File: src/rtl/vga_timing_gen.sv
// Parametrised raster timing generator: hsync/vsync/de/x/y from a pixel clock-enable.
// Optional VTG_LOOKAHEAD_EN delays the sync/enable outputs so x/y lead them by LOOKAHEAD pixels.
module vga_timing_gen #(
    parameter int H_ACTIVE  = 640,
    parameter int H_FP      = 16,
    parameter int H_SYNC    = 96,
    parameter int H_BP      = 48,
    parameter int V_ACTIVE  = 480,
    parameter int V_FP      = 10,
    parameter int V_SYNC    = 2,
    parameter int V_BP      = 33,
    parameter bit H_POL     = 1'b0,
    parameter bit V_POL     = 1'b0,
    parameter int X_W       = 10,
    parameter int Y_W       = 10,
    parameter int LOOKAHEAD = 2
) (
    input  logic           clk,
    input  logic           reset,
    input  logic           ce,
    output logic           hsync,
    output logic           vsync,
    output logic           de,
    output logic [X_W-1:0] x,
    output logic [Y_W-1:0] y,
    output logic           line_start,
    output logic           frame_start,
    output logic [7:0]     frame_cnt
);
    localparam int H_TOTAL  = H_ACTIVE + H_FP + H_SYNC + H_BP;
    localparam int V_TOTAL  = V_ACTIVE + V_FP + V_SYNC + V_BP;
    localparam int HS_START = H_ACTIVE + H_FP;
    localparam int HS_END   = HS_START + H_SYNC;
    localparam int VS_START = V_ACTIVE + V_FP;
    localparam int VS_END   = VS_START + V_SYNC;

    if ((LOOKAHEAD < 1) || (LOOKAHEAD > 4)) begin : g_lookahead_range_bad
        $error("LOOKAHEAD must be within 1..4");
    end

    logic [X_W-1:0] r_h;
    logic [Y_W-1:0] r_v;
    logic           w_h_last;
    logic           w_v_last;

    assign w_h_last = (r_h == X_W'(H_TOTAL - 1));
    assign w_v_last = (r_v == Y_W'(V_TOTAL - 1));

    always_ff @(posedge clk or negedge reset) begin
        if (!reset) begin
            r_h <= '0;
            r_v <= '0;
        end else if (ce) begin
            if (w_h_last) begin
                r_h <= '0;
                r_v <= w_v_last ? '0 : r_v + 1'b1;
            end else begin
                r_h <= r_h + 1'b1;
            end
        end
    end

    // One extra bit so bounds equal to the total never truncate.
    logic [X_W:0] w_h_ext;
    logic [Y_W:0] w_v_ext;
    logic         w_de;
    logic         w_hs_act;
    logic         w_vs_act;
    logic         w_ls;
    logic         w_fs;

    assign w_h_ext  = {1'b0, r_h};
    assign w_v_ext  = {1'b0, r_v};
    assign w_de     = (w_h_ext < (X_W+1)'(H_ACTIVE)) && (w_v_ext < (Y_W+1)'(V_ACTIVE));
    assign w_hs_act = (w_h_ext >= (X_W+1)'(HS_START)) && (w_h_ext < (X_W+1)'(HS_END));
    assign w_vs_act = (w_v_ext >= (Y_W+1)'(VS_START)) && (w_v_ext < (Y_W+1)'(VS_END));
    assign w_ls     = (r_h == '0) && (w_v_ext < (Y_W+1)'(V_ACTIVE));
    assign w_fs     = (r_h == '0) && (r_v == '0);

    logic [X_W-1:0] r_x;
    logic [Y_W-1:0] r_y;
    logic           r_hsync;
    logic           r_vsync;
    logic           r_de;
    logic           r_ls;
    logic           r_fs;
    logic [7:0]     r_fc;

    always_ff @(posedge clk or negedge reset) begin
        if (!reset) begin
            r_x     <= '0;
            r_y     <= '0;
            r_hsync <= ~H_POL;
            r_vsync <= ~V_POL;
            r_de    <= 1'b0;
            r_ls    <= 1'b0;
            r_fs    <= 1'b0;
            r_fc    <= '0;
        end else if (ce) begin
            r_x     <= r_h;
            r_y     <= r_v;
            r_hsync <= w_hs_act ? H_POL : ~H_POL;
            r_vsync <= w_vs_act ? V_POL : ~V_POL;
            r_de    <= w_de;
            r_ls    <= w_ls;
            r_fs    <= w_fs;
            if (w_fs) begin
                r_fc <= r_fc + 8'd1;
            end
        end
    end

    assign x = r_x;
    assign y = r_y;

`ifdef VTG_LOOKAHEAD_EN
    localparam logic [12:0] STAGE_RST = {~H_POL, ~V_POL, 11'd0};

    logic [12:0] w_stage [LOOKAHEAD+1];

    assign w_stage[0] = {r_hsync, r_vsync, r_de, r_ls, r_fs, r_fc};

    for (genvar gi = 0; gi < LOOKAHEAD; gi++) begin : g_lookahead
        logic [12:0] r_stage;
        always_ff @(posedge clk or negedge reset) begin
            if (!reset) begin
                r_stage <= STAGE_RST;
            end else if (ce) begin
                r_stage <= w_stage[gi];
            end
        end
        assign w_stage[gi+1] = r_stage;
    end

    assign {hsync, vsync, de, line_start, frame_start, frame_cnt} = w_stage[LOOKAHEAD];
`else
    assign hsync       = r_hsync;
    assign vsync       = r_vsync;
    assign de          = r_de;
    assign line_start  = r_ls;
    assign frame_start = r_fs;
    assign frame_cnt   = r_fc;
`endif

endmodule

File: config.mk
export PLATFORM = ihp-sg13g2
export DESIGN_NAME = vga_timing_gen
export DESIGN_NICKNAME = d
export VERILOG_FILES = /design/src/rtl/vga_timing_gen.sv
export SDC_FILE = /design/constraint.sdc
export NUM_CORES = 1
export LEC_CHECK = 0
export BUFFER_PORTS_ARGS = -buffer_cell sg13g2_buf_1
export CAP_MARGIN = 10
export CORE_AREA = 30 30 149 105
export DETAILED_ROUTE_END_ITERATION = 8
export DIE_AREA = 0 0 179 135
export PLACE_DENSITY = 0.82
export SYNTH_ARGS = -nofsm -noshare
export SYNTH_HDL_FRONTEND = slang
export SYNTH_SLANG_ARGS = --single-unit
File: constraint.sdc
create_clock -name clk -period 1.5 [get_ports clk]
set_input_delay 0.075 -clock clk [delete_from_list [all_inputs] [get_ports clk]]
set_output_delay 0.075 -clock clk [all_outputs]
set_load 0.02 [all_outputs]
==> impl_metrics.toml, run 1 <==
[outcome]
run_status = "finished clean"

[logic_synthesis]
netlist.area_leader.share_pct = 62.5
ys_top_cells_by_area = "dfrbpq_1 63%, mux2_1 7.4%, xnor2_1 4.9%, o21ai_1 3.3%, nand3_1 3.1%"
synthCells = 190
synth.avg_cell_area_sq_um = 21.8
synthesis.area_sq_um = 4150
ys_seq_area_share_pct = 62.5
syn_nets = 193
yosys.area.top_type = "dfrbpq_1"
yosys_register_bits = 53
ys_warn_count = 1
yosysUniqueCellTypes = 24

[worst_hold_path]
hp-class = "primary input to asynchronous set/reset pin"

[timing]
finalClockSkew_ps = 3.96
rsz0062_at_grt = "no"
drv_fanout = 0
slew_viol_final = 0
min_period_over_period_pct = 88.5
worst_pin_slew_ps = 279
finalHoldViolations = 0
tns_ps = 0
slew_headroom_pct = 88.9
fmax_mhz = 753
min_period_ps = 1330
setup_viol = 0
fin_hold_ws_ps = 146

[route]
ant_nets = 0
routedWlPerCell_um = 28.1
wl_metal2_um = 3200
vias_per_cell = 6.28
drt-total-wl_um = 6950
routed-wl-metal3_um = 3710
num_vias = 1552
firstDrtPassIters = 4
first_iter_violations = 63
metal4_length_um = 28
drc_errors = 0

[cts]
cts_made_buffers = 9
clock_path_buffers = 2
clkSinkCount = 53
htreeDepth = 3
cts-root-buf = "buf_4"
ctsResizeCount = 0
hold_buffers = 0
path_clk_slew_ps = 50
postCtsSetupBuffers = 0
cts_tree = "built"
insertion_delay_ps = 240

[global_route]
grt_max_degree = 9
grt_usage_pct = 4.04
grt_pass1_wl_um = 10900
antenna_found_initial = 0
grt_pass1_vias = 1711
gr-total-overflow = 0

[finish]
drive_above_1_share_pct = 8.10
finalInstanceArea_sq_um = 4630
layout.nets = 249
diodes = 0
area_delta_synth_final_pct = 11.5
num-fill-cells = 463

[power]
pwr-share-seq_pct = 72.2
p_sw_mw = 0.636
switching_share_pct = 19.8
leakage_nw = 263
p_clk_share_pct = 16.4
finalPower_mw = 3.21
ir_drop_v = 0.00617
p_per_area_nw_per_um2 = 693
power.internal_mw = 2.58
power_frac_comb_pct = 11.4

[setup_path]
reg2reg_depth = 5
r2r-end = "frame_cnt[7]"
r2r-start = "r_h[2]"
reg2reg_slack_ps = 170
cp_max_fo = 5
crit_path_end_kind = "flip-flop"
path_class = "flip-flop to flip-flop"
cp-start-kind = "flip-flop"
cp.arrival_ps = 1450
required_ps = 1630

[placement]
dp_hpwl_um = 5340
io_buffers = 35
gp_congestion = 0.499
dpl-instance-area_sq_um = 4480

[flow_run]
cap_violations = 0

[floorplan]
io_pins = 36
taps = 0
die_height_um = 135
fp.dieW_um = 179
initial_core_util_pct = 48.8
rows = 19
die_area_sq_um = 24200
core_region_area_sq_um = 8510
## critical path, cell delays in order (launching register included)
cell and delay (ps):
dfrbpq_1 240, nor3_1 160, nand3_1 230, nor4_2 290
nand4_1 180, xnor2_1 110
## area by class of cell
cell class | instances | area (sq um) | share of cell area (%)
sequential | 53 | 2600 | 56.1
clock inverter | 3 | 16.3 | 0.353
multi-input combinational | 123 | 1470 | 31.7
clock buffer | 9 | 131 | 2.82
inverter | 9 | 49.0 | 1.06
timing repair buffer | 50 | 370 | 7.99
## synth_stat cells
cell and number:
dfrbpq_1 53, mux2_1 17, o21ai_1 15, nand2_1 14, nand3_1 14, xnor2_1 14
inv_1 9, nand4_1 8, xor2_1 7, and2_1 5, nor3_1 5, buf_1 4
nor2_1 4, nor2b_1 4, nor4_2 4, a21o_1 3, and4_1 2, nor4_1 2
a21oi_1 1, buf_2 1, mux2_2 1, nor2b_2 1, or3_2 1, or4_1 1
## power by group through the flow
| stage | Sequential, mW | Clock (mW) | Combinational (mW) |
|---|---|---|---|
| 3_5_place_dp | 2.34 | 0 | 0.379 |
| 2_1_floorplan | 2.38 | 0 | 0.175 |
| 5_1_grt | 2.34 | 0.586 | 0.409 |
| 4_1_cts | 2.32 | 0.540 | 0.380 |
| 3_3_place_gp | 2.33 | 0 | 0.377 |
| 6_report | 2.32 | 0.527 | 0.367 |
## per-stage QoR
step	setup WS, ps	instances	utilization [%]
floorplan	298	190	-
global placement	216	235	52.7
detailed placement	192	235	52.7
CTS	181	247	54.4
global route	56.1	247	54.4
finish	172	247	54.4
## cells in the final DEF, fill, tap and decap left out, types with 2 or more instances in the layout
cell type   n
dfrbpq_1   53
buf_1      46
mux2_1     17
o21ai_1    15
nand2_1    14
nand3_1    14
xnor2_1    14
inv_1      12
buf_4       9
nand4_1     8
xor2_1      7
nor3_1      5
and2_1      5
nor2b_1     4
nor2_1      4
nor4_2      4
buf_2       4
a21o_1      3
nor4_1      2
and4_1      2
## how the worst max path moves through the flow
stage          startpoint      endpoint  cells past startpoint
3_5_place_dp       r_h[1]  frame_cnt[7]                      5
6_report           r_h[2]  frame_cnt[7]                      5
2_1_floorplan      r_h[8]        r_v[8]                      5
5_1_grt            r_h[8]        r_v[8]                      5
3_3_place_gp       r_v[6]  frame_cnt[7]                      5
4_1_cts            r_h[2]  frame_cnt[7]                      5
## layer usage
metal | vias up | track usage [%] | part of all wire, %
Metal2 | 720 | 8.24 | 46
Metal3 | 10 | 7.91 | 53
Metal1 | 820 | - | -
Metal5 | - | 0 | 0.10
Metal4 | 2 | 0 | 0.40
## state kept, by name (all words and copies together) (netlist names)
| signal | cells |
|---|---|
| frame_start | 1 |
| r_h | 10 |
| frame_cnt | 8 |
| y | 10 |
| hsync | 1 |
| de | 1 |
| line_start | 1 |
| r_v | 10 |
| vsync | 1 |
| x | 10 |
## logic make-up after synthesis
kind of cell / after synthesis / share of synthesized area, %
XOR/XNOR: 21 / 7.34
AND/OR/NAND/NOR: 65 / 15.7
flip-flops: 53 / 62.5
multiplexers: 18 / 7.91
AO/OA/AOI/OAI: 19 / 4.41
buffers and inverters: 14 / 2.10
No activity file was read; power rests on OpenSTA's default activity.
==> run 2: changes to the inputs <==
--- a/config.mk
+++ b/config.mk
@@ -7,10 +7,11 @@
 export LEC_CHECK = 0
 export BUFFER_PORTS_ARGS = -buffer_cell sg13g2_buf_1
 export CAP_MARGIN = 10
-export CORE_AREA = 30 30 149 105
+export CORE_AREA = 30 30 155 109
 export DETAILED_ROUTE_END_ITERATION = 8
-export DIE_AREA = 0 0 179 135
-export PLACE_DENSITY = 0.82
+export DIE_AREA = 0 0 185 139
+export PLACE_DENSITY = 0.76
+export SLEW_MARGIN = 15
 export SYNTH_ARGS = -nofsm -noshare
 export SYNTH_HDL_FRONTEND = slang
 export SYNTH_SLANG_ARGS = --single-unit
==> run 2 against run 1 <==
Against the previous run: non-clock buffer count is 1 higher; wire length hardly changed; power down 0.47%; sequential cell count is the same; clock skew is essentially flat; sequential power about the same; global-route usage is 0.29 points lower; critical endpoint unchanged; critical path depth stayed put; first-iteration DRC count shrank 27%; maximum frequency shrank 0.42%; via count down 0.84%; count of clock-buffer cells in the layout unchanged.
==> impl_metrics.toml, run 2 (same netlist as run 1, synthesis figures left out) <==
[timing]
fin_hold_ws_ps = 107
finalClockSkew_ps = 3.48
fmax_mhz = 750
setup_viol = 0
rsz0062_at_grt = "no"
drv_fanout = 0
min_period_ps = 1330
finalHoldViolations = 0
min_period_over_period_pct = 88.9
tns_ps = 0
timing.final.ws_setup_ps = 167
slew_headroom_pct = 88.3
worst_pin_slew_ps = 294
slew_viol_final = 0

[route]
routed-wl-metal3_um = 3770
metal4_length_um = 45
drt-total-wl_um = 6940
routedWlPerCell_um = 28.0
drc_errors = 0
firstDrtPassIters = 4
ant_nets = 0
first_iter_violations = 46
num_vias = 1539
vias_per_cell = 6.21
wl_metal2_um = 3130

[setup_path]
cp_max_fo = 6
crit_path_end_kind = "flip-flop"
reg2reg_slack_ps = 170
r2r-start = "r_v[6]"
path_class = "flip-flop to flip-flop"
cp-start-kind = "flip-flop"
required_ps = 1620
reg2reg_depth = 5
crit_path_start = "r_v[6]"
r2r-end = "frame_cnt[7]"
cp.arrival_ps = 1450

[finish]
num-fill-cells = 532
drive_above_1_share_pct = 6.85
diodes = 0
most-common-layout-cells = "53 x dfrbpq_1, 50 x buf_1, 17 x mux2_1, 15 x o21ai_1"
instances_no_fill = 248
final-seq-area_sq_um = 2600
final_common_cell = "dfrbpq_1"
layout.nets = 250
area_delta_synth_final_pct = 11.6
multi_input_area_sq_um = 1470

[cts]
postCtsSetupBuffers = 0
cts-root-buf = "buf_4"
cts_tree = "built"
cts_made_buffers = 9
insertion_delay_ps = 230
htreeDepth = 3
ctsResizeCount = 0
path_clk_slew_ps = 50
hold_buffers = 0
clock_path_buffers = 2
clkSinkCount = 53

[power]
ir_drop_v = 0.0124
leakage_nw = 319
p_per_area_nw_per_um2 = 690
finalPower_mw = 3.20

[global_route]
grt_usage_pct = 3.75
grt_pass1_wl_um = 10800
gr-total-overflow = 0
antenna_found_initial = 0
grt_pass1_vias = 1705
grt_max_degree = 9

[floorplan]
taps = 0
fp.dieW_um = 185
io_pins = 36
core_region_area_sq_um = 9400
die_area_sq_um = 25700
initial_core_util_pct = 44.2
rows = 20
die_height_um = 139

[worst_hold_path]
hold_end = "x[2]"
hold_start = "ce"
holdPathStages = 3
hp-class = "primary input to flip-flop"

[placement]
pre_cts_ws_ps = 179
io_buffers = 35
place_inst = 236
dp_hpwl_um = 5470
gp_congestion = 0.504

[outcome]
run_status = "finished clean"

[flow_run]
cap_violations = 0
run 2: cell types whose count changed in the layout (fill, tap and decap cells not counted):
cell	before	now
buf_1	46	50
buf_2	4	1
run 2: metrics by stage:
stage / area, sq um / utilization (%)
final: 4630 / 49.3
after detailed placement: 4490 / 47.7
after global routing: 4630 / 49.3
after floorplan: 4150 / -
after global placement: 4490 / 47.7
after CTS: 4630 / 49.3
run 2: worst max path at each step:
stage                        end  slack, ps  cells after the start
CTS                 frame_cnt[7]        170                      5
global placement    frame_cnt[7]        200                      5
floorplan                 r_v[8]        300                      5
global route        frame_cnt[7]         60                      5
finish              frame_cnt[7]        170                      5
detailed placement  frame_cnt[7]        180                      5
run 2: area by class of cell:
cell class                      instances  area share, %
Timing Repair Buffer                   51           8.03
Sequential cell                        53           56.1
Inverter                                9           1.06
Multi-Input combinational cell        123           31.7
Clock inverter                          3          0.353
Clock buffer                            9           2.82
run 2: worst max-delay path, stage by stage (launching register included):
cell      delay (ps)
dfrbpq_1         240
nor4_1           260
nand2_1          160
nor4_2           270
nand4_1          180
xnor2_1          110
run 2: where the power goes:
group          switching [mW]  internal (mW)
clock                   0.289          0.227
combinational           0.196          0.160
sequential              0.136           2.19
run 2: layer usage:
metal   vias to the layer above  GRT usage (%)  share of wire [%]
Metal4                        0              0               0.65
Metal1                      824              -                  -
Metal2                      709           7.46                 45
Metal5                        -              0                  0
Metal3                        6           7.49                 54
==> run 3: changes to the inputs <==
--- a/config.mk
+++ b/config.mk
@@ -7,10 +7,11 @@
 export LEC_CHECK = 0
 export BUFFER_PORTS_ARGS = -buffer_cell sg13g2_buf_1
 export CAP_MARGIN = 10
-export CORE_AREA = 30 30 155 109
+export CORE_AREA = 20 20 145 99
 export DETAILED_ROUTE_END_ITERATION = 8
-export DIE_AREA = 0 0 185 139
+export DIE_AREA = 0 0 165 119
 export PLACE_DENSITY = 0.76
+export SETUP_SLACK_MARGIN = 0.5
 export SLEW_MARGIN = 15
 export SYNTH_ARGS = -nofsm -noshare
 export SYNTH_HDL_FRONTEND = slang
==> run 3 against run 2 <==
Against the previous run: sequential cell count stayed put; hold slack better by 16 ps; global-route usage is 1.5 points higher; critical path depth is 7 higher; worst setup slack better by 150 ps; critical endpoint is now hsync; largest cell class unchanged; largest power group unchanged.
==> impl_metrics.toml, run 3 (same netlist as run 1, synthesis figures left out) <==
[outcome]
run_status = "finished clean"

[global_route]
grt_pass1_wl_um = 11400
grt_max_degree = 9
grt_pass1_vias = 1817
gr-total-overflow = 0
grt_usage_pct = 5.23
antenna_found_initial = 0

[placement]
io_buffers = 35
dp_hpwl_um = 5110
gp_congestion = 0.488
pre_cts_ws_ps = 280

[flow_run]
cap_violations = 0

[setup_path]
reg2reg_slack_ps = 320
r2r-start = "r_h[6]"
cp-start-kind = "flip-flop"
cp_max_fo = 3
path_class = "flip-flop to flip-flop"
r2r-end = "hsync"
crit_path_end_kind = "flip-flop"
required_ps = 1620
cp.arrival_ps = 1300
reg2reg_depth = 12

[timing]
rsz0062_at_grt = "yes"
min_period_over_period_pct = 78.9
timing.final.ws_setup_ps = 316
worst_pin_slew_ps = 225
finalClockSkew_ps = 5.45
drv_fanout = 0
min_period_ps = 1180
fmax_mhz = 845
slew_headroom_pct = 91.0
slew_viol_final = 0
setup_viol = 0
finalHoldViolations = 0
tns_ps = 0

[route]
vias_per_cell = 5.83
routed-wl-metal3_um = 3630
num_vias = 1725
drt-total-wl_um = 7350
wl_metal2_um = 3530
metal4_length_um = 149
drc_errors = 0
ant_nets = 0
first_iter_violations = 101
firstDrtPassIters = 4
routedWlPerCell_um = 24.8

[floorplan]
core_region_area_sq_um = 9430
initial_core_util_pct = 44.0
die_area_sq_um = 19600
fp.dieW_um = 165
io_pins = 36
die_height_um = 119
rows = 20
taps = 0

[finish]
final_common_cell = "buf_1"
diodes = 0
most-common-layout-cells = "89 x buf_1, 36 x dfrbpq_1, 17 x mux2_1, 17 x dfrbpq_2, 15 x o21ai_1"
area_delta_synth_final_pct = 23.7
num-fill-cells = 519
layout.nets = 295
final_util_pct = 54.4
drive_above_1_share_pct = 19.9

[power]
p_sw_mw = 0.701
switching_share_pct = 20.6
leakage_nw = 294
finalPower_mw = 3.40
power_frac_comb_pct = 15.7
pwr-share-seq_pct = 67.9
p_clk_share_pct = 16.3
ir_drop_v = 0.00703
p_per_area_nw_per_um2 = 663
power.internal_mw = 2.70

[cts]
clock_path_buffers = 2
hold_buffers = 0
htreeDepth = 3
cts_tree = "built"
clkSinkCount = 53
cts-root-buf = "buf_4"
insertion_delay_ps = 240
cts_made_buffers = 9
path_clk_slew_ps = 50

[worst_hold_path]
hp-class = "primary input to asynchronous set/reset pin"
==> run 3: timing repair <==
item | CTS | global route
setup buffers | 30 | 16
gates resized for setup | 18 | 11
endpoints found under the setup margin | 24 | 24
pin swaps | 13 | 15
==> run 3: how the worst max path moves through the flow <==
stage / endpoint / cells past startpoint / from
after detailed placement: frame_cnt[7] / 5 / r_h[9]
after global placement: frame_cnt[7] / 5 / r_h[0]
after global routing: hsync / 12 / r_h[6]
after CTS: frame_cnt[6] / 6 / r_h[7]
after floorplan: r_v[0] / 6 / r_h[8]
final: hsync / 12 / r_h[6]
==> run 3: final cells by class <==
class                           count  area [sq um]  area share, %
Multi-Input combinational cell    123          1540           30.1
Sequential cell                    53          2630           51.2
Timing Repair Buffer               96           746           14.5
Inverter                            9          49.0          0.954
Clock buffer                       12           152           2.97
Clock inverter                      3          16.3          0.318
==> run 3: power by group through the flow <==
stage	Sequential, mW	Combinational (mW)	Clock [mW]
2_1_floorplan	2.40	0.177	0
3_3_place_gp	2.36	0.361	0
3_5_place_dp	2.37	0.367	0
4_1_cts	2.31	0.485	0.570
5_1_grt	2.33	0.587	0.620
6_report	2.31	0.536	0.555
==> run 3: metrics by stage <==
step / std cells / hold slack [ps] / instance area [sq um]
2_1_floorplan: 190 / 172 / 4200
3_3_place_gp: 235 / 272 / 4510
3_5_place_dp: 235 / 275 / 4510
5_1_grt: 296 / 122 / 5130
4_1_cts: 280 / 122 / 4970
6_report: 296 / 123 / 5130
==> run 3: worst max-delay path, stage by stage (launching register included) <==
cell	delay [ps]
dfrbpq_2	200
nor3_2	120
buf_1	100
buf_1	60
buf_1	60
buf_1	60
buf_1	70
buf_1	60
buf_1	60
buf_1	60
buf_1	60
buf_1	80
o21ai_1	60
==> run 3: layer usage <==
layer	vias up	share of wire [%]	track usage, %
Metal1	919	-	-
Metal2	780	48	11.2
Metal3	23	49	9.85
Metal4	3	2.0	0
Metal5	-	0.46	0
